Note: the PDK is modified. The flow below ran on IHP SG13G2 with a modified .lib file, in which the cells' delays, pin capacitances and power were randomly rescaled. The results are therefore not those of the original IHP SG13G2. The other PDK files (.lef, .gds, wire RC) are unchanged.

--- src/rtl/rf_writeback_if.sv ---
// Bundle of producer handshakes, load-issue, register-file write port and
// scoreboard signals for the register-file writeback unit.
interface rf_writeback_if #(
    parameter int DATA_W = 32
);
    logic              issue_valid;
    logic [4:0]        issue_rd;

    logic              alu_valid;
    logic              alu_ready;
    logic [4:0]        alu_rd;
    logic [DATA_W-1:0] alu_wd;

    logic              mem_valid;
    logic              mem_ready;
    logic [4:0]        mem_rd;
    logic [DATA_W-1:0] mem_wd;

    logic              rf_we;
    logic [4:0]        rf_rd;
    logic [DATA_W-1:0] rf_wd;

    logic [31:0]       busy;

    // Producer / decode side: drives requests, observes grants and RF port.
    modport master (
        output issue_valid, issue_rd,
        output alu_valid, alu_rd, alu_wd,
        input  alu_ready,
        output mem_valid, mem_rd, mem_wd,
        input  mem_ready,
        input  rf_we, rf_rd, rf_wd, busy
    );

    // Writeback unit side.
    modport slave (
        input  issue_valid, issue_rd,
        input  alu_valid, alu_rd, alu_wd,
        output alu_ready,
        input  mem_valid, mem_rd, mem_wd,
        output mem_ready,
        output rf_we, rf_rd, rf_wd, busy
    );
endinterface

--- src/rtl/rf_writeback.sv ---
// Register-file writeback unit: round-robin arbitration between the ALU and
// the load unit, one registered write per cycle, and a pending-load
// scoreboard that blocks ALU writes to registers with an outstanding load.
module rf_writeback #(
    parameter int DATA_W = 32
) (
    input  logic          clk,
    input  logic          rst,
    rf_writeback_if.slave bus
);

    logic              rf_we_q, rf_we_d;
    logic [4:0]        rf_rd_q, rf_rd_d;
    logic [DATA_W-1:0] rf_wd_q, rf_wd_d;
    logic [31:0]       busy_q, busy_d;
    logic              last_q, last_d;

    logic              alu_elig;
    logic              mem_elig;
    logic              grant_alu;
    logic              grant_mem;

    // Eligibility and round-robin grant; an older pending load blocks the ALU.
    always_comb begin
        alu_elig  = bus.alu_valid && !((bus.alu_rd != 5'd0) && busy_q[bus.alu_rd]);
        mem_elig  = bus.mem_valid;
        grant_mem = mem_elig && (!alu_elig || !last_q);
        grant_alu = alu_elig && !grant_mem;
    end

    assign bus.alu_ready = grant_alu && !rst;
    assign bus.mem_ready = grant_mem && !rst;

    // Next write-port contents, arbitration pointer and scoreboard.
    always_comb begin
        rf_we_d = 1'b0;
        rf_rd_d = rf_rd_q;
        rf_wd_d = rf_wd_q;
        last_d  = last_q;
        busy_d  = busy_q;

        if (grant_mem) begin
            last_d = 1'b1;
            if (bus.mem_rd != 5'd0) begin
                rf_we_d = 1'b1;
                rf_rd_d = bus.mem_rd;
                rf_wd_d = bus.mem_wd;
                busy_d[bus.mem_rd] = 1'b0;
            end
        end else if (grant_alu) begin
            last_d = 1'b0;
            if (bus.alu_rd != 5'd0) begin
                rf_we_d = 1'b1;
                rf_rd_d = bus.alu_rd;
                rf_wd_d = bus.alu_wd;
            end
        end

        if (bus.issue_valid && (bus.issue_rd != 5'd0)) begin
            busy_d[bus.issue_rd] = 1'b1;
        end
        busy_d[0] = 1'b0;
    end

    // State registers with synchronous reset.
    always_ff @(posedge clk) begin
        if (rst) begin
            rf_we_q <= 1'b0;
            rf_rd_q <= '0;
            rf_wd_q <= '0;
            busy_q  <= '0;
            last_q  <= 1'b0;
        end else begin
            rf_we_q <= rf_we_d;
            rf_rd_q <= rf_rd_d;
            rf_wd_q <= rf_wd_d;
            busy_q  <= busy_d;
            last_q  <= last_d;
        end
    end

    assign bus.rf_we = rf_we_q;
    assign bus.rf_rd = rf_rd_q;
    assign bus.rf_wd = rf_wd_q;
    assign bus.busy  = busy_q;

endmodule

--- src/flat_wrapper.sv ---
// flat-port wrapper written by rule: the top's interface ports become plain ports
module rf_writeback_flat 
#(
    parameter int DATA_W = 32
)
  (clk, rst, bus_issue_valid, bus_issue_rd, bus_alu_valid, bus_alu_rd, bus_alu_wd, bus_alu_ready, bus_mem_valid, bus_mem_rd, bus_mem_wd, bus_mem_ready, bus_rf_we, bus_rf_rd, bus_rf_wd, bus_busy);
  rf_writeback_if #(.DATA_W(DATA_W)) bus_i ();
  input  logic clk;
  input  logic rst;
  input wire logic [$bits(bus_i.issue_valid)-1:0] bus_issue_valid;
  input wire logic [$bits(bus_i.issue_rd)-1:0] bus_issue_rd;
  input wire logic [$bits(bus_i.alu_valid)-1:0] bus_alu_valid;
  input wire logic [$bits(bus_i.alu_rd)-1:0] bus_alu_rd;
  input wire logic [$bits(bus_i.alu_wd)-1:0] bus_alu_wd;
  output wire logic [$bits(bus_i.alu_ready)-1:0] bus_alu_ready;
  input wire logic [$bits(bus_i.mem_valid)-1:0] bus_mem_valid;
  input wire logic [$bits(bus_i.mem_rd)-1:0] bus_mem_rd;
  input wire logic [$bits(bus_i.mem_wd)-1:0] bus_mem_wd;
  output wire logic [$bits(bus_i.mem_ready)-1:0] bus_mem_ready;
  output wire logic [$bits(bus_i.rf_we)-1:0] bus_rf_we;
  output wire logic [$bits(bus_i.rf_rd)-1:0] bus_rf_rd;
  output wire logic [$bits(bus_i.rf_wd)-1:0] bus_rf_wd;
  output wire logic [$bits(bus_i.busy)-1:0] bus_busy;
  assign bus_i.issue_valid = bus_issue_valid;
  assign bus_i.issue_rd = bus_issue_rd;
  assign bus_i.alu_valid = bus_alu_valid;
  assign bus_i.alu_rd = bus_alu_rd;
  assign bus_i.alu_wd = bus_alu_wd;
  assign bus_alu_ready = bus_i.alu_ready;
  assign bus_i.mem_valid = bus_mem_valid;
  assign bus_i.mem_rd = bus_mem_rd;
  assign bus_i.mem_wd = bus_mem_wd;
  assign bus_mem_ready = bus_i.mem_ready;
  assign bus_rf_we = bus_i.rf_we;
  assign bus_rf_rd = bus_i.rf_rd;
  assign bus_rf_wd = bus_i.rf_wd;
  assign bus_busy = bus_i.busy;
  rf_writeback #(.DATA_W(DATA_W)) u_core (.clk(clk), .rst(rst), .bus(bus_i));
endmodule
--- config.mk ---
export PLATFORM = ihp-sg13g2
export DESIGN_NAME = rf_writeback_flat
export DESIGN_NICKNAME = d
export VERILOG_FILES = /design/src/rtl/rf_writeback_if.sv /design/src/rtl/rf_writeback.sv /design/src/flat_wrapper.sv
export SDC_FILE = /design/constraint.sdc
export NUM_CORES = 1
export LEC_CHECK = 0
export BUFFER_PORTS_ARGS = -buffer_cell sg13g2_buf_2
export CAP_MARGIN = 20
export CORE_MARGIN = 20
export CORE_UTILIZATION = 53
export DETAILED_ROUTE_END_ITERATION = 7
export GPL_TIMING_DRIVEN = 0
export LIB_FILES = /design/modified/sg13g2_stdcell_typ_1p20V_25C.lib
export PLACE_DENSITY_LB_ADDON = 0.2
export RECOVER_POWER = 50
export SYNTH_ARGS = -nofsm -noshare
export SYNTH_HDL_FRONTEND = slang
export SYNTH_SLANG_ARGS = --single-unit
export TNS_END_PERCENT = 20
--- constraint.sdc ---
create_clock -name clk -period 2.85 [get_ports clk]
set_input_delay 0.1425 -clock clk [delete_from_list [all_inputs] [get_ports clk]]
set_output_delay 0.1425 -clock clk [all_outputs]
set_load 0.05 [all_outputs]
--- ihp-sg13g2_excerpts/config.mk ---
# Some lines of ihp-sg13g2/config.mk
# The design's config.mk overrides what is set with ?=.
export DONT_USE_CELLS += \
sg13g2_lgcp_1 \
sg13g2_sighold \
sg13g2_slgcp_1 \
sg13g2_dfrbp_2
export MIN_ROUTING_LAYER    ?= Metal2
export MAX_ROUTING_LAYER    ?= Metal5
--- ihp-sg13g2_excerpts/tech.lef ---
# Some lines of ihp-sg13g2/lef/sg13g2_tech.lef
LAYER Metal2
  TYPE ROUTING ;
  DIRECTION VERTICAL ;
  PITCH 0.48 ;
  WIDTH 0.20 ;
END Metal2
LAYER Metal3
  TYPE ROUTING ;
  DIRECTION HORIZONTAL ;
  PITCH 0.42 ;
  WIDTH 0.20 ;
END Metal3
LAYER Metal4
  TYPE ROUTING ;
  DIRECTION VERTICAL ;
  PITCH 0.48 ;
  WIDTH 0.20 ;
END Metal4
LAYER Metal5
  TYPE ROUTING ;
  DIRECTION HORIZONTAL ;
  PITCH 0.42 ;
  WIDTH 0.20 ;
END Metal5
# Some lines of ihp-sg13g2/lef/sg13g2_stdcell.lef
SITE CoreSite
  CLASS CORE ;
  SIZE 0.48 BY 3.78 ;
END CoreSite
--- ihp-sg13g2_excerpts/setRC.tcl ---
# Some lines of ihp-sg13g2/setRC.tcl
# kohm/um and pF/um, for estimates until the routed wires are extracted.
set_layer_rc -layer Metal2 -resistance 2.53519E-03 -capacitance 1.69121E-04
set_layer_rc -layer Metal3 -resistance 1.54329E-03 -capacitance 1.82832E-04
set_layer_rc -layer Metal4 -resistance 6.31424E-04 -capacitance 1.66454E-04
set_layer_rc -layer Metal5 -resistance 6.84051E-04 -capacitance 8.57431E-05
set_wire_rc -signal -resistance 2.07259E-03 -capacitance 1.73072E-04
set_wire_rc -clock -resistance 2.48603E-03 -capacitance 1.44812E-04
--- ihp-sg13g2_excerpts/modified/cells.lib ---
/* modified .lib (not the original values) */
/* Excerpt of the modified library that the flow read. Cells: for some kinds of gate, the type with
   the most instances after synthesis of the first run. Some cells of the worst setup path after
   layout of the first run are included. Some of that path's arcs have their delay table, with only
   the index points near the path's slews and loads. The other tables are samples, cut to their
   first index points. Everything else is left out. */
/* /design/modified/sg13g2_stdcell_typ_1p20V_25C.lib (modified) */
library (sg13g2_stdcell_typ_1p20V_25C) {
  delay_model : table_lookup;
  capacitive_load_unit (1,pf);
  leakage_power_unit : "1pW";
  time_unit : "1ns";
  voltage_unit : "1V";
  nom_voltage : 1.2;
  power_lut_template (POWER_7x7ds1) {
    variable_1 : input_transition_time;
    variable_2 : total_output_net_capacitance;
  }
  lu_table_template (TIMING_DELAY_7x7ds1) {
    variable_1 : input_net_transition;
    variable_2 : total_output_net_capacitance;
  }
  power_lut_template (passive_POWER_7x1ds1) {
    variable_1 : input_transition_time;
  }
  cell (sg13g2_a221oi_1) {
    area : 14.5152;
    cell_leakage_power : 82.0851;
    pin (Y) {
      direction : "output";
      function : "!((A1*A2)+(B1*B2)+C1)";
      timing () {
        related_pin : "A1";
        timing_sense : negative_unate;
        timing_type : combinational;
        cell_rise (TIMING_DELAY_7x7ds1) {
          index_1 ("0.0186, 0.0966, 0.174");
          index_2 ("0.001, 0.0234, 0.039");
          values ( \
            "0.124944, 0.3596, 0.520558", \
            "0.15811, 0.395226, 0.556584", \
            "0.181129, 0.422081, 0.583782" \
          );
        }
      }
    }
    pin (A1) {
      direction : "input";
      capacitance : 0.00350053;
      rise_capacitance : 0.00347067;
      fall_capacitance : 0.00353038;
    }
    pin (A2) {
      direction : "input";
      capacitance : 0.00354291;
      rise_capacitance : 0.0035999;
      fall_capacitance : 0.00348594;
    }
    pin (B1) {
      direction : "input";
      capacitance : 0.00345095;
      rise_capacitance : 0.00344113;
      fall_capacitance : 0.00346076;
    }
    pin (B2) {
      direction : "input";
      capacitance : 0.0035643;
      rise_capacitance : 0.00364059;
      fall_capacitance : 0.00348801;
    }
    pin (C1) {
      direction : "input";
      capacitance : 0.00336996;
      rise_capacitance : 0.00346138;
      fall_capacitance : 0.00327855;
    }
  }
  cell (sg13g2_buf_1) {
    area : 7.2576;
    cell_leakage_power : 92.6663;
    pin (X) {
      direction : "output";
      function : "A";
    }
    pin (A) {
      direction : "input";
      capacitance : 0.00251236;
      rise_capacitance : 0.00254493;
      fall_capacitance : 0.0024798;
    }
  }
  cell (sg13g2_buf_8) {
    area : 23.5872;
    pin (X) {
      direction : "output";
      function : "A";
      timing () {
        related_pin : "A";
        timing_sense : positive_unate;
        timing_type : combinational;
        cell_fall (TIMING_DELAY_7x7ds1) {
          index_1 ("0.0966, 0.174, 0.3294");
          index_2 ("0.001, 0.1872");
          values ( \
            "0.149295, 0.248757", \
            "0.186156, 0.288842", \
            "0.239404, 0.349374" \
          );
        }
      }
    }
    pin (A) {
      direction : "input";
      capacitance : 0.00950802;
      rise_capacitance : 0.00966682;
      fall_capacitance : 0.00934922;
    }
  }
  cell (sg13g2_dfrbpq_1) {
    area : 48.9888;
    cell_leakage_power : 285.889;
    pin (Q) {
      direction : "output";
      function : "IQ";
      timing () {
        related_pin : "CLK";
        timing_sense : non_unate;
        timing_type : rising_edge;
        cell_fall (TIMING_DELAY_7x7ds1) {
          index_1 ("0.0186, 0.0966, 0.174");
          index_2 ("0.001, 0.0234, 0.039");
          values ( \
            "0.172799, 0.234212, 0.272979", \
            "0.214921, 0.276475, 0.315395", \
            "0.243238, 0.30476, 0.343637" \
          );
        }
      }
    }
    pin (CLK) {
      direction : "input";
      capacitance : 0.0034344;
      rise_capacitance : 0.00368199;
      fall_capacitance : 0.00314555;
      internal_power () {
        rise_power (passive_POWER_7x1ds1) {
          index_1 ("0.0186, 0.0966, 0.174");
          values ( \
            "0.0117096, 0.0113001, 0.0113281" \
          );
        }
      }
    }
    pin (D) {
      direction : "input";
      capacitance : 0.00176033;
      rise_capacitance : 0.00174782;
      fall_capacitance : 0.00177285;
    }
    pin (RESET_B) {
      direction : "input";
      capacitance : 0.00630746;
      rise_capacitance : 0.00631977;
      fall_capacitance : 0.00629719;
    }
    ff (IQ,IQN) {
      clear : "RESET_B'";
      clocked_on : "CLK";
      next_state : "D";
    }
  }
  cell (sg13g2_inv_1) {
    area : 5.4432;
    cell_leakage_power : 42.2121;
    pin (Y) {
      direction : "output";
      function : "!(A)";
      timing () {
        related_pin : "A";
        timing_sense : negative_unate;
        timing_type : combinational;
        cell_rise (TIMING_DELAY_7x7ds1) {
          index_1 ("0.0186, 0.0966");
          index_2 ("0.001, 0.0234");
          values ( \
            "0.0345487, 0.142627", \
            "0.0669201, 0.213997" \
          );
        }
      }
    }
    pin (A) {
      direction : "input";
      capacitance : 0.00335492;
      rise_capacitance : 0.00341546;
      fall_capacitance : 0.00329438;
    }
  }
  cell (sg13g2_mux2_1) {
    area : 18.144;
    cell_leakage_power : 162.584;
    pin (X) {
      direction : "output";
      function : "(!S*A0)+(S*A1)";
      timing () {
        related_pin : "A0";
        timing_sense : positive_unate;
        timing_type : combinational;
        cell_fall (TIMING_DELAY_7x7ds1) {
          index_1 ("0.0186, 0.0966");
          index_2 ("0.001, 0.0234, 0.039");
          values ( \
            "0.165215, 0.291747, 0.355458", \
            "0.218931, 0.347317, 0.411346" \
          );
        }
      }
      internal_power () {
        related_pin : "S";
        rise_power (POWER_7x7ds1) {
          index_1 ("0.0186, 0.0966, 0.174");
          index_2 ("0.001, 0.0234, 0.039");
          values ( \
            "0.00626297, 0.00652559, 0.00654456", \
            "0.00619995, 0.00644924, 0.00648954", \
            "0.00617842, 0.00637886, 0.00642137" \
          );
        }
      }
    }
    pin (A0) {
      direction : "input";
      capacitance : 0.00261372;
      rise_capacitance : 0.00265363;
      fall_capacitance : 0.0025738;
    }
    pin (A1) {
      direction : "input";
      capacitance : 0.00271153;
      rise_capacitance : 0.00275129;
      fall_capacitance : 0.00267178;
    }
    pin (S) {
      direction : "input";
      capacitance : 0.00474729;
      rise_capacitance : 0.00479079;
      fall_capacitance : 0.00470379;
    }
  }
  cell (sg13g2_nand2_1) {
    area : 7.2576;
    cell_leakage_power : 38.1854;
    pin (Y) {
      direction : "output";
      function : "!(A*B)";
    }
    pin (A) {
      direction : "input";
      capacitance : 0.00291479;
      rise_capacitance : 0.00295692;
      fall_capacitance : 0.00287266;
    }
    pin (B) {
      direction : "input";
      capacitance : 0.0030079;
      rise_capacitance : 0.00312699;
      fall_capacitance : 0.0028888;
    }
  }
  cell (sg13g2_nand3_1) {
    area : 9.072;
    pin (Y) {
      direction : "output";
      function : "!(A*B*C)";
      timing () {
        related_pin : "B";
        timing_sense : negative_unate;
        timing_type : combinational;
        cell_fall (TIMING_DELAY_7x7ds1) {
          index_1 ("0.0186, 0.0966");
          index_2 ("0.001, 0.0234");
          values ( \
            "0.0634446, 0.224485", \
            "0.0943681, 0.265447" \
          );
        }
      }
    }
    pin (A) {
      direction : "input";
      capacitance : 0.00290857;
      rise_capacitance : 0.0029449;
      fall_capacitance : 0.00287224;
    }
    pin (B) {
      direction : "input";
      capacitance : 0.00303958;
      rise_capacitance : 0.00314606;
      fall_capacitance : 0.00293311;
    }
    pin (C) {
      direction : "input";
      capacitance : 0.00300896;
      rise_capacitance : 0.00313125;
      fall_capacitance : 0.00288667;
    }
  }
  cell (sg13g2_nor2_1) {
    area : 7.2576;
    cell_leakage_power : 62.1926;
    pin (Y) {
      direction : "output";
      function : "!(A+B)";
    }
    pin (A) {
      direction : "input";
      capacitance : 0.00364882;
      rise_capacitance : 0.00361462;
      fall_capacitance : 0.00368302;
    }
    pin (B) {
      direction : "input";
      capacitance : 0.00350287;
      rise_capacitance : 0.00359132;
      fall_capacitance : 0.00341441;
    }
  }
  cell (sg13g2_nor2_2) {
    area : 10.8864;
    pin (Y) {
      direction : "output";
      function : "!(A+B)";
      timing () {
        related_pin : "B";
        timing_sense : negative_unate;
        timing_type : combinational;
        cell_fall (TIMING_DELAY_7x7ds1) {
          index_1 ("0.0186, 0.0966, 0.174");
          index_2 ("0.001, 0.0234");
          values ( \
            "0.0258818, 0.0623696", \
            "0.0506096, 0.114035", \
            "0.0636422, 0.147852" \
          );
        }
      }
    }
    pin (A) {
      direction : "input";
      capacitance : 0.00696398;
      rise_capacitance : 0.00690912;
      fall_capacitance : 0.00701885;
    }
    pin (B) {
      direction : "input";
      capacitance : 0.00672518;
      rise_capacitance : 0.00690134;
      fall_capacitance : 0.00654901;
    }
  }
  cell (sg13g2_o21ai_1) {
    area : 9.072;
    cell_leakage_power : 93.7136;
    pin (Y) {
      direction : "output";
      function : "!((A1+A2)*B1)";
      timing () {
        related_pin : "A2";
        timing_sense : negative_unate;
        timing_type : combinational;
        cell_rise (TIMING_DELAY_7x7ds1) {
          index_1 ("0.0186, 0.0966, 0.174");
          index_2 ("0.001, 0.0234");
          values ( \
            "0.0900651, 0.333201", \
            "0.135362, 0.388068", \
            "0.167155, 0.441664" \
          );
        }
      }
      internal_power () {
        related_pin : "B1";
        rise_power (POWER_7x7ds1) {
          index_1 ("0.0186, 0.0966");
          index_2 ("0.001, 0.0234");
          values ( \
            "0.00186423, 0.00242956", \
            "0.00169541, 0.00216974" \
          );
        }
      }
    }
    pin (A1) {
      direction : "input";
      capacitance : 0.00374242;
      rise_capacitance : 0.00384524;
      fall_capacitance : 0.0036396;
    }
    pin (A2) {
      direction : "input";
      capacitance : 0.00370807;
      rise_capacitance : 0.00391557;
      fall_capacitance : 0.00350056;
    }
    pin (B1) {
      direction : "input";
      capacitance : 0.00356269;
      rise_capacitance : 0.00366258;
      fall_capacitance : 0.0034628;
    }
  }
  cell (sg13g2_or4_1) {
    area : 14.5152;
    cell_leakage_power : 64.5367;
    pin (X) {
      direction : "output";
      function : "(A+B+C+D)";
      timing () {
        related_pin : "D";
        timing_sense : positive_unate;
        timing_type : combinational;
        cell_rise (TIMING_DELAY_7x7ds1) {
          index_1 ("0.174, 0.3294");
          index_2 ("0.001, 0.0234");
          values ( \
            "0.186329, 0.294959", \
            "0.238365, 0.352184" \
          );
        }
      }
    }
    pin (A) {
      direction : "input";
      capacitance : 0.00227731;
      rise_capacitance : 0.0022889;
      fall_capacitance : 0.00226572;
    }
    pin (B) {
      direction : "input";
      capacitance : 0.00219749;
      rise_capacitance : 0.00222838;
      fall_capacitance : 0.00216661;
    }
    pin (C) {
      direction : "input";
      capacitance : 0.00216866;
      rise_capacitance : 0.00221353;
      fall_capacitance : 0.00212381;
    }
    pin (D) {
      direction : "input";
      capacitance : 0.00209642;
      rise_capacitance : 0.00218818;
      fall_capacitance : 0.00200465;
    }
  }
  cell (sg13g2_tiehi) {
    area : 7.2576;
    cell_leakage_power : 30.775;
    pin (L_HI) {
      direction : "output";
      function : "1";
    }
  }
}
Results with the modified .lib:
Word-level counts from Yosys, hierarchy flattened
Cells that the tools add are included.
{"block": "totals", "reg_bits": 71, "in_bits": 84}
{"block": "op_classes", "n_bitwise": 3, "order_cmp": 5, "muxes": 23, "eq_ne": 1, "n_reduce_logical": 21}
{"cell": "32-bit 2-to-1 mux", "count": 7}
{"cell": "32-bit AND", "count": 1}
{"cell": "32-bit inverter", "count": 1}
{"cell": "32-bit bitwise OR", "count": 1}
{"cell": "5-bit 2-to-1 mux", "count": 4}
{"cell": "5-bit by 6-bit less-than comparator with 1-bit output, second input constant", "count": 3}
{"cell": "5-bit nonzero test", "count": 3}
{"cell": "1-bit demux with 5-bit select", "count": 2}
{"cell": "5-bit by 1-bit >= comparator with 1-bit output, second input constant", "count": 2}
{"cell": "1-bit logical AND", "count": 9}
{"cell": "1-bit 2-to-1 mux", "count": 9}
{"cell": "1-bit binary-select mux with 5-bit select", "count": 1}
{"cell": "1-bit logical NOT", "count": 5}
{"cell": "2-bit nonzero test", "count": 2}
{"cell": "3-bit AND reduction", "count": 1}
{"cell": "2-bit inequality test, second input constant", "count": 1}
{"cell": "1-bit logical OR", "count": 1}

Depth between registers and ports, before layout
Gate-level depths: netlist of the first run.
{"block": "logic_depth", "word_depth": 12, "depth_mapped": 12, "mapped_depth_nobuf": 7}

Worst setup path before layout of the first run
OpenSTA, ideal clock, no wires.
{"block": "synth_timing", "kind": "register to output", "start": "reg u_core.busy_q[26], in the netlist u_core.bus.busy[26]", "end": "out bus_mem_ready", "stages_incl_launch_ff": 11, "arrival_ns": 2.446, "slack_ns": 0.261, "cell_sequence": "dfrbpq_1 > mux4_1 > nor2_2 > nor4_2 > or3_1 > buf_4 > o21ai_1 > buf_8 > buf_16 > buf_8 > nor2_1"}
{"block": "synth_via", "elab_chain_len": 9}
{"element": "start, declared", "line": "rf_writeback.sv:15", "text": "logic [31:0] busy_q, busy_d;"}
{"element": "start signal, assigned", "line": "rf_writeback.sv:77", "text": "busy_q <= busy_d;"}
{"element": "1-bit binary-select mux with 5-bit select", "line": "rf_writeback.sv:25", "text": "alu_elig = bus.alu_valid && !((bus.alu_rd != 5'd0) && busy_q[bus.alu_rd]);"}
{"element": "1-bit 2-to-1 mux (implied by the code)", "line": "rf_writeback.sv:25"}
{"element": "1-bit logical AND", "line": "rf_writeback.sv:25"}
{"element": "1-bit logical NOT", "line": "rf_writeback.sv:25"}
{"element": "1-bit logical AND", "line": "rf_writeback.sv:25"}
{"element": "1-bit logical NOT", "line": "rf_writeback.sv:27", "text": "grant_mem = mem_elig && (!alu_elig || !last_q);"}
{"element": "1-bit logical OR", "line": "rf_writeback.sv:27"}
{"element": "1-bit logical AND", "line": "rf_writeback.sv:27"}
{"element": "1-bit logical AND", "line": "rf_writeback.sv:32", "text": "assign bus.mem_ready = grant_mem && !rst;"}
{"element": "end, declared", "line": "flat_wrapper.sv:19", "text": "output wire logic [$bits(bus_i.mem_ready)-1:0] bus_mem_ready;"}
Every way passes these cells. The select of a mux whose other input is x is not followed.

Worst setup path after layout of the first run
{"block": "layout_timing", "start": "reg u_core.busy_q[16], in the netlist u_core.bus.busy[16]", "end": "out bus_mem_ready"}
Same word-level chain as after synthesis.

Use of the excerpt's cells after synthesis of the first run
{"cell": "inv_1", "count": 78, "area_um2": 424.6}
{"cell": "dfrbpq_1", "count": 70, "area_um2": 3429.2}
{"cell": "o21ai_1", "count": 67, "area_um2": 607.8}
{"cell": "nor2_1", "count": 51, "area_um2": 370.1}
{"cell": "mux2_1", "count": 44, "area_um2": 798.3}
{"cell": "a221oi_1", "count": 38, "area_um2": 551.6}
{"cell": "nand2_1", "count": 34, "area_um2": 246.8}
{"cell": "buf_1", "count": 15, "area_um2": 108.9}
{"cell": "nand3_1", "count": 9, "area_um2": 81.6}
{"cell": "buf_8", "count": 4, "area_um2": 94.3}
{"cell": "or4_1", "count": 2, "area_um2": 29.0}
{"cell": "nor2_2", "count": 2, "area_um2": 21.8}
{"cell": "tiehi", "count": 1, "area_um2": 7.3}
{"cell": "other types (15)", "count": 84, "area_um2": 1233.8}
{"cell": "total", "count": 499, "area_um2": 8005.1}

Slew, load and delay along the final worst setup path of the first run
With extracted wires. A load is pins plus wire; the timer also models wire resistance, so a delay can differ from the table's value at that load.
{"block": "layout_launch", "kind": "register to output", "launch_clk_at_ns": 0.5428}
{"cell": "dfrbpq_1", "pins": "CLK to Q", "edges": "rise to fall", "input_wire_delay_ns": 0.0000, "input_transition_ns": 0.0602, "load_cap_pF": 0.0158, "cell_delay_ns": 0.2356, "t_out_ns": 0.7784}
{"cell": "mux2_1", "pins": "A0 to X", "edges": "fall to fall", "input_wire_delay_ns": 0.0003, "input_transition_ns": 0.0632, "load_cap_pF": 0.0085, "cell_delay_ns": 0.2384, "t_out_ns": 1.0171}
{"cell": "o21ai_1", "pins": "A2 to Y", "edges": "fall to rise", "input_wire_delay_ns": 0.0002, "input_transition_ns": 0.0853, "load_cap_pF": 0.0133, "cell_delay_ns": 0.2669, "t_out_ns": 1.2842}
{"cell": "or4_1", "pins": "D to X", "edges": "rise to rise", "input_wire_delay_ns": 0.0002, "input_transition_ns": 0.2538, "load_cap_pF": 0.0078, "cell_delay_ns": 0.2468, "t_out_ns": 1.5312}
{"cell": "nand3_1", "pins": "B to Y", "edges": "rise to fall", "input_wire_delay_ns": 0.0001, "input_transition_ns": 0.0757, "load_cap_pF": 0.0137, "cell_delay_ns": 0.1812, "t_out_ns": 1.7125}
{"cell": "o21ai_1", "pins": "A2 to Y", "edges": "fall to rise", "input_wire_delay_ns": 0.0001, "input_transition_ns": 0.1694, "load_cap_pF": 0.0118, "cell_delay_ns": 0.2966, "t_out_ns": 2.0092}
{"cell": "buf_8", "pins": "A to X", "edges": "rise to rise", "input_wire_delay_ns": 0.0002, "input_transition_ns": 0.2491, "load_cap_pF": 0.0319, "cell_delay_ns": 0.2211, "t_out_ns": 2.2304}
{"cell": "buf_16", "pins": "A to X", "edges": "rise to rise", "input_wire_delay_ns": 0.0003, "input_transition_ns": 0.0579, "load_cap_pF": 0.0340, "cell_delay_ns": 0.1214, "t_out_ns": 2.3520}
{"cell": "buf_16", "pins": "A to X", "edges": "rise to rise", "input_wire_delay_ns": 0.0004, "input_transition_ns": 0.0356, "load_cap_pF": 0.0182, "cell_delay_ns": 0.1007, "t_out_ns": 2.4531}
{"cell": "nor2_2", "pins": "B to Y", "edges": "rise to fall", "input_wire_delay_ns": 0.0004, "input_transition_ns": 0.0288, "load_cap_pF": 0.0138, "cell_delay_ns": 0.0520, "t_out_ns": 2.5054}
{"cell": "buf_8", "pins": "A to X", "edges": "fall to fall", "input_wire_delay_ns": 0.0002, "input_transition_ns": 0.1055, "load_cap_pF": 0.0569, "cell_delay_ns": 0.1828, "t_out_ns": 2.6884}
{"block": "layout_path_end", "arrival_ns": 2.6898, "required_ns": 2.7075, "slack_ns": 0.0177}

Results with the modified .lib:
==> impl_metrics.json, run 1 <==
{
  "topRoutingLayerUsed": "Metal5",
  "wl_metal2_mm": 11.4,
  "place.gp.congestion": 0.545,
  "multi_input_area_mm2": 0.00349,
  "synth.ff_latch_count": 70,
  "timing.rr.end": "u_core.bus.rf_wd[20]$_SDFFE_PP0P_",
  "status": "finished, violations left",
  "combPwrFrac": 0.180,
  "max_freq_mhz": 353,
  "tritoncts": "built",
  "crit_path_max_incr_delay_ps": 300,
  "fin_hold_ws_ps": 28.9,
  "power.leakage_nw": 182,
  "hold_violations": 0,
  "slew_headroom": 0.776,
  "synth_most_common_cell": "inv_1",
  "row_count": 31,
  "holdPathEnd": "u_core.bus.rf_wd[2]$_SDFFE_PP0P_",
  "drv_fanout": 1,
  "metal3_length_mm": 9.17,
  "setup_viol": 0,
  "dieHeight_um": 163,
  "pin_count": 156,
  "ys_seq_area_frac": 0.428,
  "internal-power_mw": 1.98,
  "synth_common_cells": "inv_1 (78), dfrbpq_1 (70), o21ai_1 (67), nor2_1 (51), mux2_1 (44)",
  "cts.sinks": 70,
  "drtIter0Drc": 240,
  "critPathMaxFanout": 3,
  "n_antenna_cell": 0,
  "layout-drive-gt1-share": 0.211,
  "io_buffer_count": 151,
  "insertion_delay_ps": 550,
  "cp-end-kind": "output port",
  "cap_violations": 0,
  "hold_path.startpoint": "bus_alu_wd[2]",
  "period_share": 0.994,
  "hold_class": "primary input to flip-flop",
  "wl_metal4_mm": 1.00,
  "htreeDepth": 4,
  "synth_cells": 499,
  "ys_warn_count": 1,
  "start_util": 0.558,
  "power_switching_mw": 0.660,
  "totalWireLength_mm": 21.6,
  "violations": "max-fanout violations",
  "cts_buffer_depth": 2,
  "netlist_area_mm2": 0.00801,
  "setup_tns_ps": 0,
  "die-width_um": 163,
  "grtUsageTotal": 0.106,
  "route.detailed.wl_per_inst_um": 26.9,
  "r2r_slack_ps": 60,
  "crit_chain": "mux2_1, o21ai_1, or4_1, nand3_1, o21ai_1, buf_8, buf_16, buf_16, nor2_2, buf_8",
  "fin_skew_ps": 7.03,
  "swShare": 0.250,
  "root_buffer": "buf_4",
  "routed_via_density": 5.53,
  "drv_slew": 0,
  "firstDrtPassIters": 4,
  "synthTopCellsByArea": "dfrbpq_1 (43%), mux2_1 (10%), o21ai_1 (7.6%)",
  "peakVddDrop_uv": 3270,
  "seq_power_share": 0.567,
  "grt_setup_unrepaired": "true",
  "coreArea_mm2": 0.0143,
  "grt_max_degree": 17,
  "worstMarginPinSlew_ps": 563,
  "cp-start-kind": "flip-flop",
  "period_minus_slack_ps": 2830,
  "grt_pass1_vias": 4584,
  "synth-main-ff-cell": "dfrbpq_1",
  "crit_type": "flip-flop to output port",
  "antenna_found_initial": 0,
  "pwr_density_cell_mw_per_mm2": 240,
  "num_vias": 4454,
  "drcViolationCount": 0,
  "nWellTaps": 0,
  "regToRegStartpoint": "u_core.bus.busy[16]$_SDFF_PP0_",
  "dp_hpwl_mm": 16.9,
  "path_clk_slew_ps": 60,
  "crit_slowest_cell": "o21ai_1",
  "syn_to_final_growth_pct": 37.8,
  "die-area_mm2": 0.0265,
  "syn_area_per_cell_um2": 16.0,
  "grt.overflow.total": 0,
  "clock_power_share": 0.253,
  "crit_arrival_ps": 2690,
  "critPathTopFamily": "buffers and inverters",
  "numCtsBuffers": 17,
  "regArea_mm2": 0.00345,
  "detail-route-antenna-nets": 0,
  "grt_pass1_wl_mm": 31.5,
  "synth_top_cell_by_area": "dfrbpq_1",
  "fillers": 659,
  "critical_path_buf_inv_count": 4,
  "hold_path_depth": 4,
  "r2r_cells": 11,
  "cp_data_required_time_ps": 2710,
  "nets": 881,
  "synth_top_area_frac": 0.428,
  "synthDistinctLibCells": 28
}
## power by group through the flow
stage	clock network (mW)	logic, mW	registers [mW]
after global routing	0.725	0.509	1.50
final	0.669	0.475	1.50
after detailed placement	0	0.441	1.52
after floorplan	0	0.200	1.62
after CTS	0.680	0.463	1.50
after global placement	0	0.418	1.52
## area by class of cell
type / count / area share
Timing Repair Buffer: 212 / 0.185
Inverter: 78 / 0.0385
Tie cell: 71 / 0.0467
Sequential cell: 70 / 0.312
Buffer: 34 / 0.0605
Clock buffer: 17 / 0.0355
Multi-Input combinational cell: 313 / 0.316
Clock inverter: 10 / 0.00494
## cells in the final DEF, fill, tap and decap left out, types with 2 or more instances in the layout
master	Yosys	final
a221oi_1	38	38
buf_1	15	100
buf_16	8	10
buf_2	5	107
buf_4	4	6
buf_8	4	29
dfrbpq_1	70	61
dfrbpq_2	0	9
dlygate4sd3_1	0	11
inv_1	78	88
mux2_1	44	44
mux4_1	4	4
nand2_1	34	34
nand2b_1	2	2
nand3_1	9	9
nand4_1	2	2
nor2_1	51	48
nor2_2	2	5
nor2b_1	37	37
nor3_1	11	11
nor4_1	4	3
nor4_2	2	3
o21ai_1	67	67
or4_1	2	2
tiehi	1	70
## metal layers
metal	up-vias	track usage
Metal1	2281	-
Metal5	-	0
Metal4	2	0.000173
Metal2	2011	0.275
Metal3	160	0.163
## worst max path at each step
stage	slack, ps	to	cells after the start	start
finish	20	bus_mem_ready	10	u_core.bus.busy[16]$_SDFF_PP0_
global route	-180	bus_mem_ready	10	u_core.bus.busy[16]$_SDFF_PP0_
CTS	-60	bus_mem_ready	11	u_core.bus.busy[11]$_SDFF_PP0_
detailed placement	-1460	u_core.bus.rf_wd[7]$_SDFFE_PP0P_	17	bus_alu_rd[1]
global placement	100	u_core.bus.rf_wd[28]$_SDFFE_PP0P_	11	bus_alu_rd[1]
floorplan	260	bus_mem_ready	10	u_core.bus.busy[26]$_SDFF_PP0_
## registers in the layout (all words and copies together), names as in the netlist
name	flops
u_core.bus.busy	31
u_core.bus.rf_rd	5
u_core.bus.rf_wd	32
u_core.bus.rf_we	1
u_core.last_q	1
## what timing repair did
action / 4_1_cts / 5_1_grt
hold buffers: 6 / 5
endpoints found under the setup margin: 61 / 57
gates resized for setup: 32 / 25
pin swaps: 11 / 12
hold endpoints to repair: 11 / 3
setup buffers: 10 / 10
## worst register-to-register path, delay by kind of cell (launching register included)
kind | cells | stage delay, ps
AO/OA/AOI/OAI | 3 | 780
buffers and inverters | 4 | 650
flip-flops | 1 | 240
multiplexers | 2 | 530
AND/OR/NAND/NOR | 2 | 430
## cells by family after synthesis
kind of cell    after synthesis  synth area share
simple gates                159             0.168
buf+inv                     114             0.137
compound gates              106             0.146
flops                        70             0.428
mux                          48             0.119
other cells                   2           0.00181
## stage by stage
step            util  cell area (µm²)  setup WS (ps)  instances  total power [mW]
2_1_floorplan      -             8510            261        568              1.82
3_3_place_gp   0.689             9880           96.2        719              1.94
3_5_place_dp   0.704            10100          -1460        750              1.96
4_1_cts        0.760            10900          -59.5        792              2.64
5_1_grt        0.769            11000           -181        805              2.73
6_report       0.769            11000           17.7        805              2.64
No activity file was read; power rests on OpenSTA's default activity.
==> inputs of run 2 (changes only) <==
--- a/config.mk
+++ b/config.mk
@@ -7,13 +7,16 @@
 export LEC_CHECK = 0
 export BUFFER_PORTS_ARGS = -buffer_cell sg13g2_buf_2
 export CAP_MARGIN = 20
+export CELL_PAD_IN_SITES_DETAIL_PLACEMENT = 1
+export CELL_PAD_IN_SITES_GLOBAL_PLACEMENT = 1
 export CORE_MARGIN = 20
-export CORE_UTILIZATION = 53
+export CORE_UTILIZATION = 41
+export CTS_CLUSTER_DIAMETER = 60
 export DETAILED_ROUTE_END_ITERATION = 7
 export GPL_TIMING_DRIVEN = 0
 export LIB_FILES = /design/modified/sg13g2_stdcell_typ_1p20V_25C.lib
 export PLACE_DENSITY_LB_ADDON = 0.2
-export RECOVER_POWER = 50
+export RECOVER_POWER = 25
 export SYNTH_ARGS = -nofsm -noshare
 export SYNTH_HDL_FRONTEND = slang
 export SYNTH_SLANG_ARGS = --single-unit
Results with the modified .lib:
==> impl_metrics.json, run 2 (synthesized netlist as in run 1, its figures left out) <==
{
  "dieHeight_um": 180,
  "grt_pass1_vias": 4627,
  "wl_metal4_um": 775,
  "topRoutingLayerUsed": "Metal4",
  "coreArea_mm2": 0.0189,
  "n_antenna_cell": 0,
  "pin_count": 156,
  "setup_tns_ps": 0,
  "totalWireLength_mm": 25.2,
  "routed_via_density": 5.72,
  "cp-start-kind": "primary input",
  "antenna_found_initial": 0,
  "cts.sinks": 70,
  "hold_violations": 0,
  "grtUsageTotal": 0.0980,
  "cp_data_required_time_ps": 3180,
  "fin_hold_ws_ps": 81.2,
  "cp-end-kind": "flip-flop",
  "crit_path_max_incr_delay_ps": 360,
  "pwr_density_cell_mw_per_mm2": 270,
  "drtIter0Drc": 273,
  "row_count": 36,
  "io_buffer_count": 151,
  "placedCellCount": 750,
  "setup_viol": 0,
  "power.leakage_nw": 280,
  "status": "finished, violations left",
  "peakVddDrop_uv": 2370,
  "root_buffer": "buf_8",
  "num_vias": 4586,
  "violations": "max-fanout violations",
  "dp_hpwl_mm": 18.5,
  "metal3_length_mm": 9.79,
  "wl_metal2_mm": 14.6,
  "fin_area_mm2": 0.0115,
  "grt.overflow.total": 0,
  "grt_setup_unrepaired": "true",
  "fin_skew_ps": 18.0,
  "drv_slew": 0,
  "worstMarginPinSlew_ps": 635,
  "path_clk_slew_ps": 50,
  "htreeDepth": 4,
  "place.gp.congestion": 0.527,
  "postLayoutCoreUtil": 0.606,
  "period_share": 0.995,
  "die-area_mm2": 0.0323,
  "start_util": 0.423,
  "nets": 878,
  "placed_area_mm2": 0.0101,
  "die-width_um": 180,
  "hold_class": "primary input to flip-flop",
  "detail-route-antenna-nets": 0,
  "grt_pass1_wl_mm": 34.6,
  "max_freq_mhz": 352,
  "cts_buffer_depth": 2,
  "final_common_cell": "buf_2",
  "period_minus_slack_ps": 2840,
  "critPathMaxFanout": 8,
  "crit_chain": "buf_2, buf_8, buf_4, mux2_1, a221oi_1, nor4_2, or3_1, buf_2, nor4_2, buf_2, buf_8, nand2b_2, buf_8, buf_16, buf_16, buf_1, nor2b_1",
  "nWellTaps": 0,
  "slew_headroom": 0.747,
  "syn_to_final_growth_pct": 43.4,
  "cap_violations": 0,
  "drv_fanout": 1,
  "tritoncts": "built",
  "drcViolationCount": 0,
  "crit_slowest_cell": "mux2_1",
  "final_cell_mix": "buf_2 (137), inv_1 (88), buf_1 (72)",
  "route.detailed.wl_per_inst_um": 31.4,
  "crit_arrival_ps": 3170,
  "numCtsBuffers": 17,
  "insertion_delay_ps": 500,
  "crit_type": "primary input to flip-flop",
  "layout-drive-gt1-share": 0.251,
  "firstDrtPassIters": 4,
  "largest_reg_flops": 32,
  "stdcell_count": 802,
  "grt_max_degree": 17
}
-- run 2: power breakdown --
part | switching (mW) | internal (mW)
combinational | 0.330 | 0.179
clock | 0.420 | 0.663
sequential | 0.0245 | 1.48
-- run 2: cell type report --
type / instances / area, µm²
sequential: 70 / 3440
timing repair buffer: 208 / 2140
fill: 1324 / 7460
clock buffer: 17 / 749
multi-input combinational: 313 / 3490
inverter: 78 / 425
buffer: 35 / 677
clock inverter: 10 / 54.4
tie: 71 / 515
-- run 2: metal layers --
metal | up-vias | track usage
Metal1 | 2287 | -
Metal2 | 2193 | 0.272
Metal3 | 106 | 0.136
Metal4 | 0 | 0
Metal5 | - | 0
-- run 2: per-stage QoR --
stage,power [mW],worst slack [ps]
after floorplan,1.82,261
after global placement,1.95,54.6
after detailed placement,1.97,-1510
after CTS,3.06,-112
after global routing,3.19,-159
final,3.10,13.1
-- run 2: path summary, 6_finish.rpt --
check | end | slack (ps) | cells after the start | from
setup reg to reg | u_core.bus.rf_we$_SDFF_PP0_ | 20 | 14 | u_core.bus.busy[3]$_SDFF_PP0_
setup / recovery | u_core.bus.rf_we$_SDFF_PP0_ | 10 | 17 | bus_alu_rd[1]
hold / removal | u_core.bus.rf_wd[24]$_SDFFE_PP0P_ | 80 | 4 | bus_alu_wd[24]
hold reg to reg | u_core.bus.rf_wd[19]$_SDFFE_PP0P_ | 430 | 2 | u_core.bus.rf_wd[19]$_SDFFE_PP0P_
-- run 2: repair_timing --
action / CTS / global route
hold buffers: 1 / 0
endpoints found under the hold margin: 1 / 0
setup buffers: 6 / 19
pin swaps: 4 / 11
gates resized for setup: 33 / 34
setup endpoints to repair: 64 / 52
-- run 2: worst max-delay path: cells and delay by family --
family                 cells  cell delay, ps
and+or+nand+nor            5             860
AOI/OAI and AO/OA          1             240
buffers and inverters     10            1560
muxes                      1             360
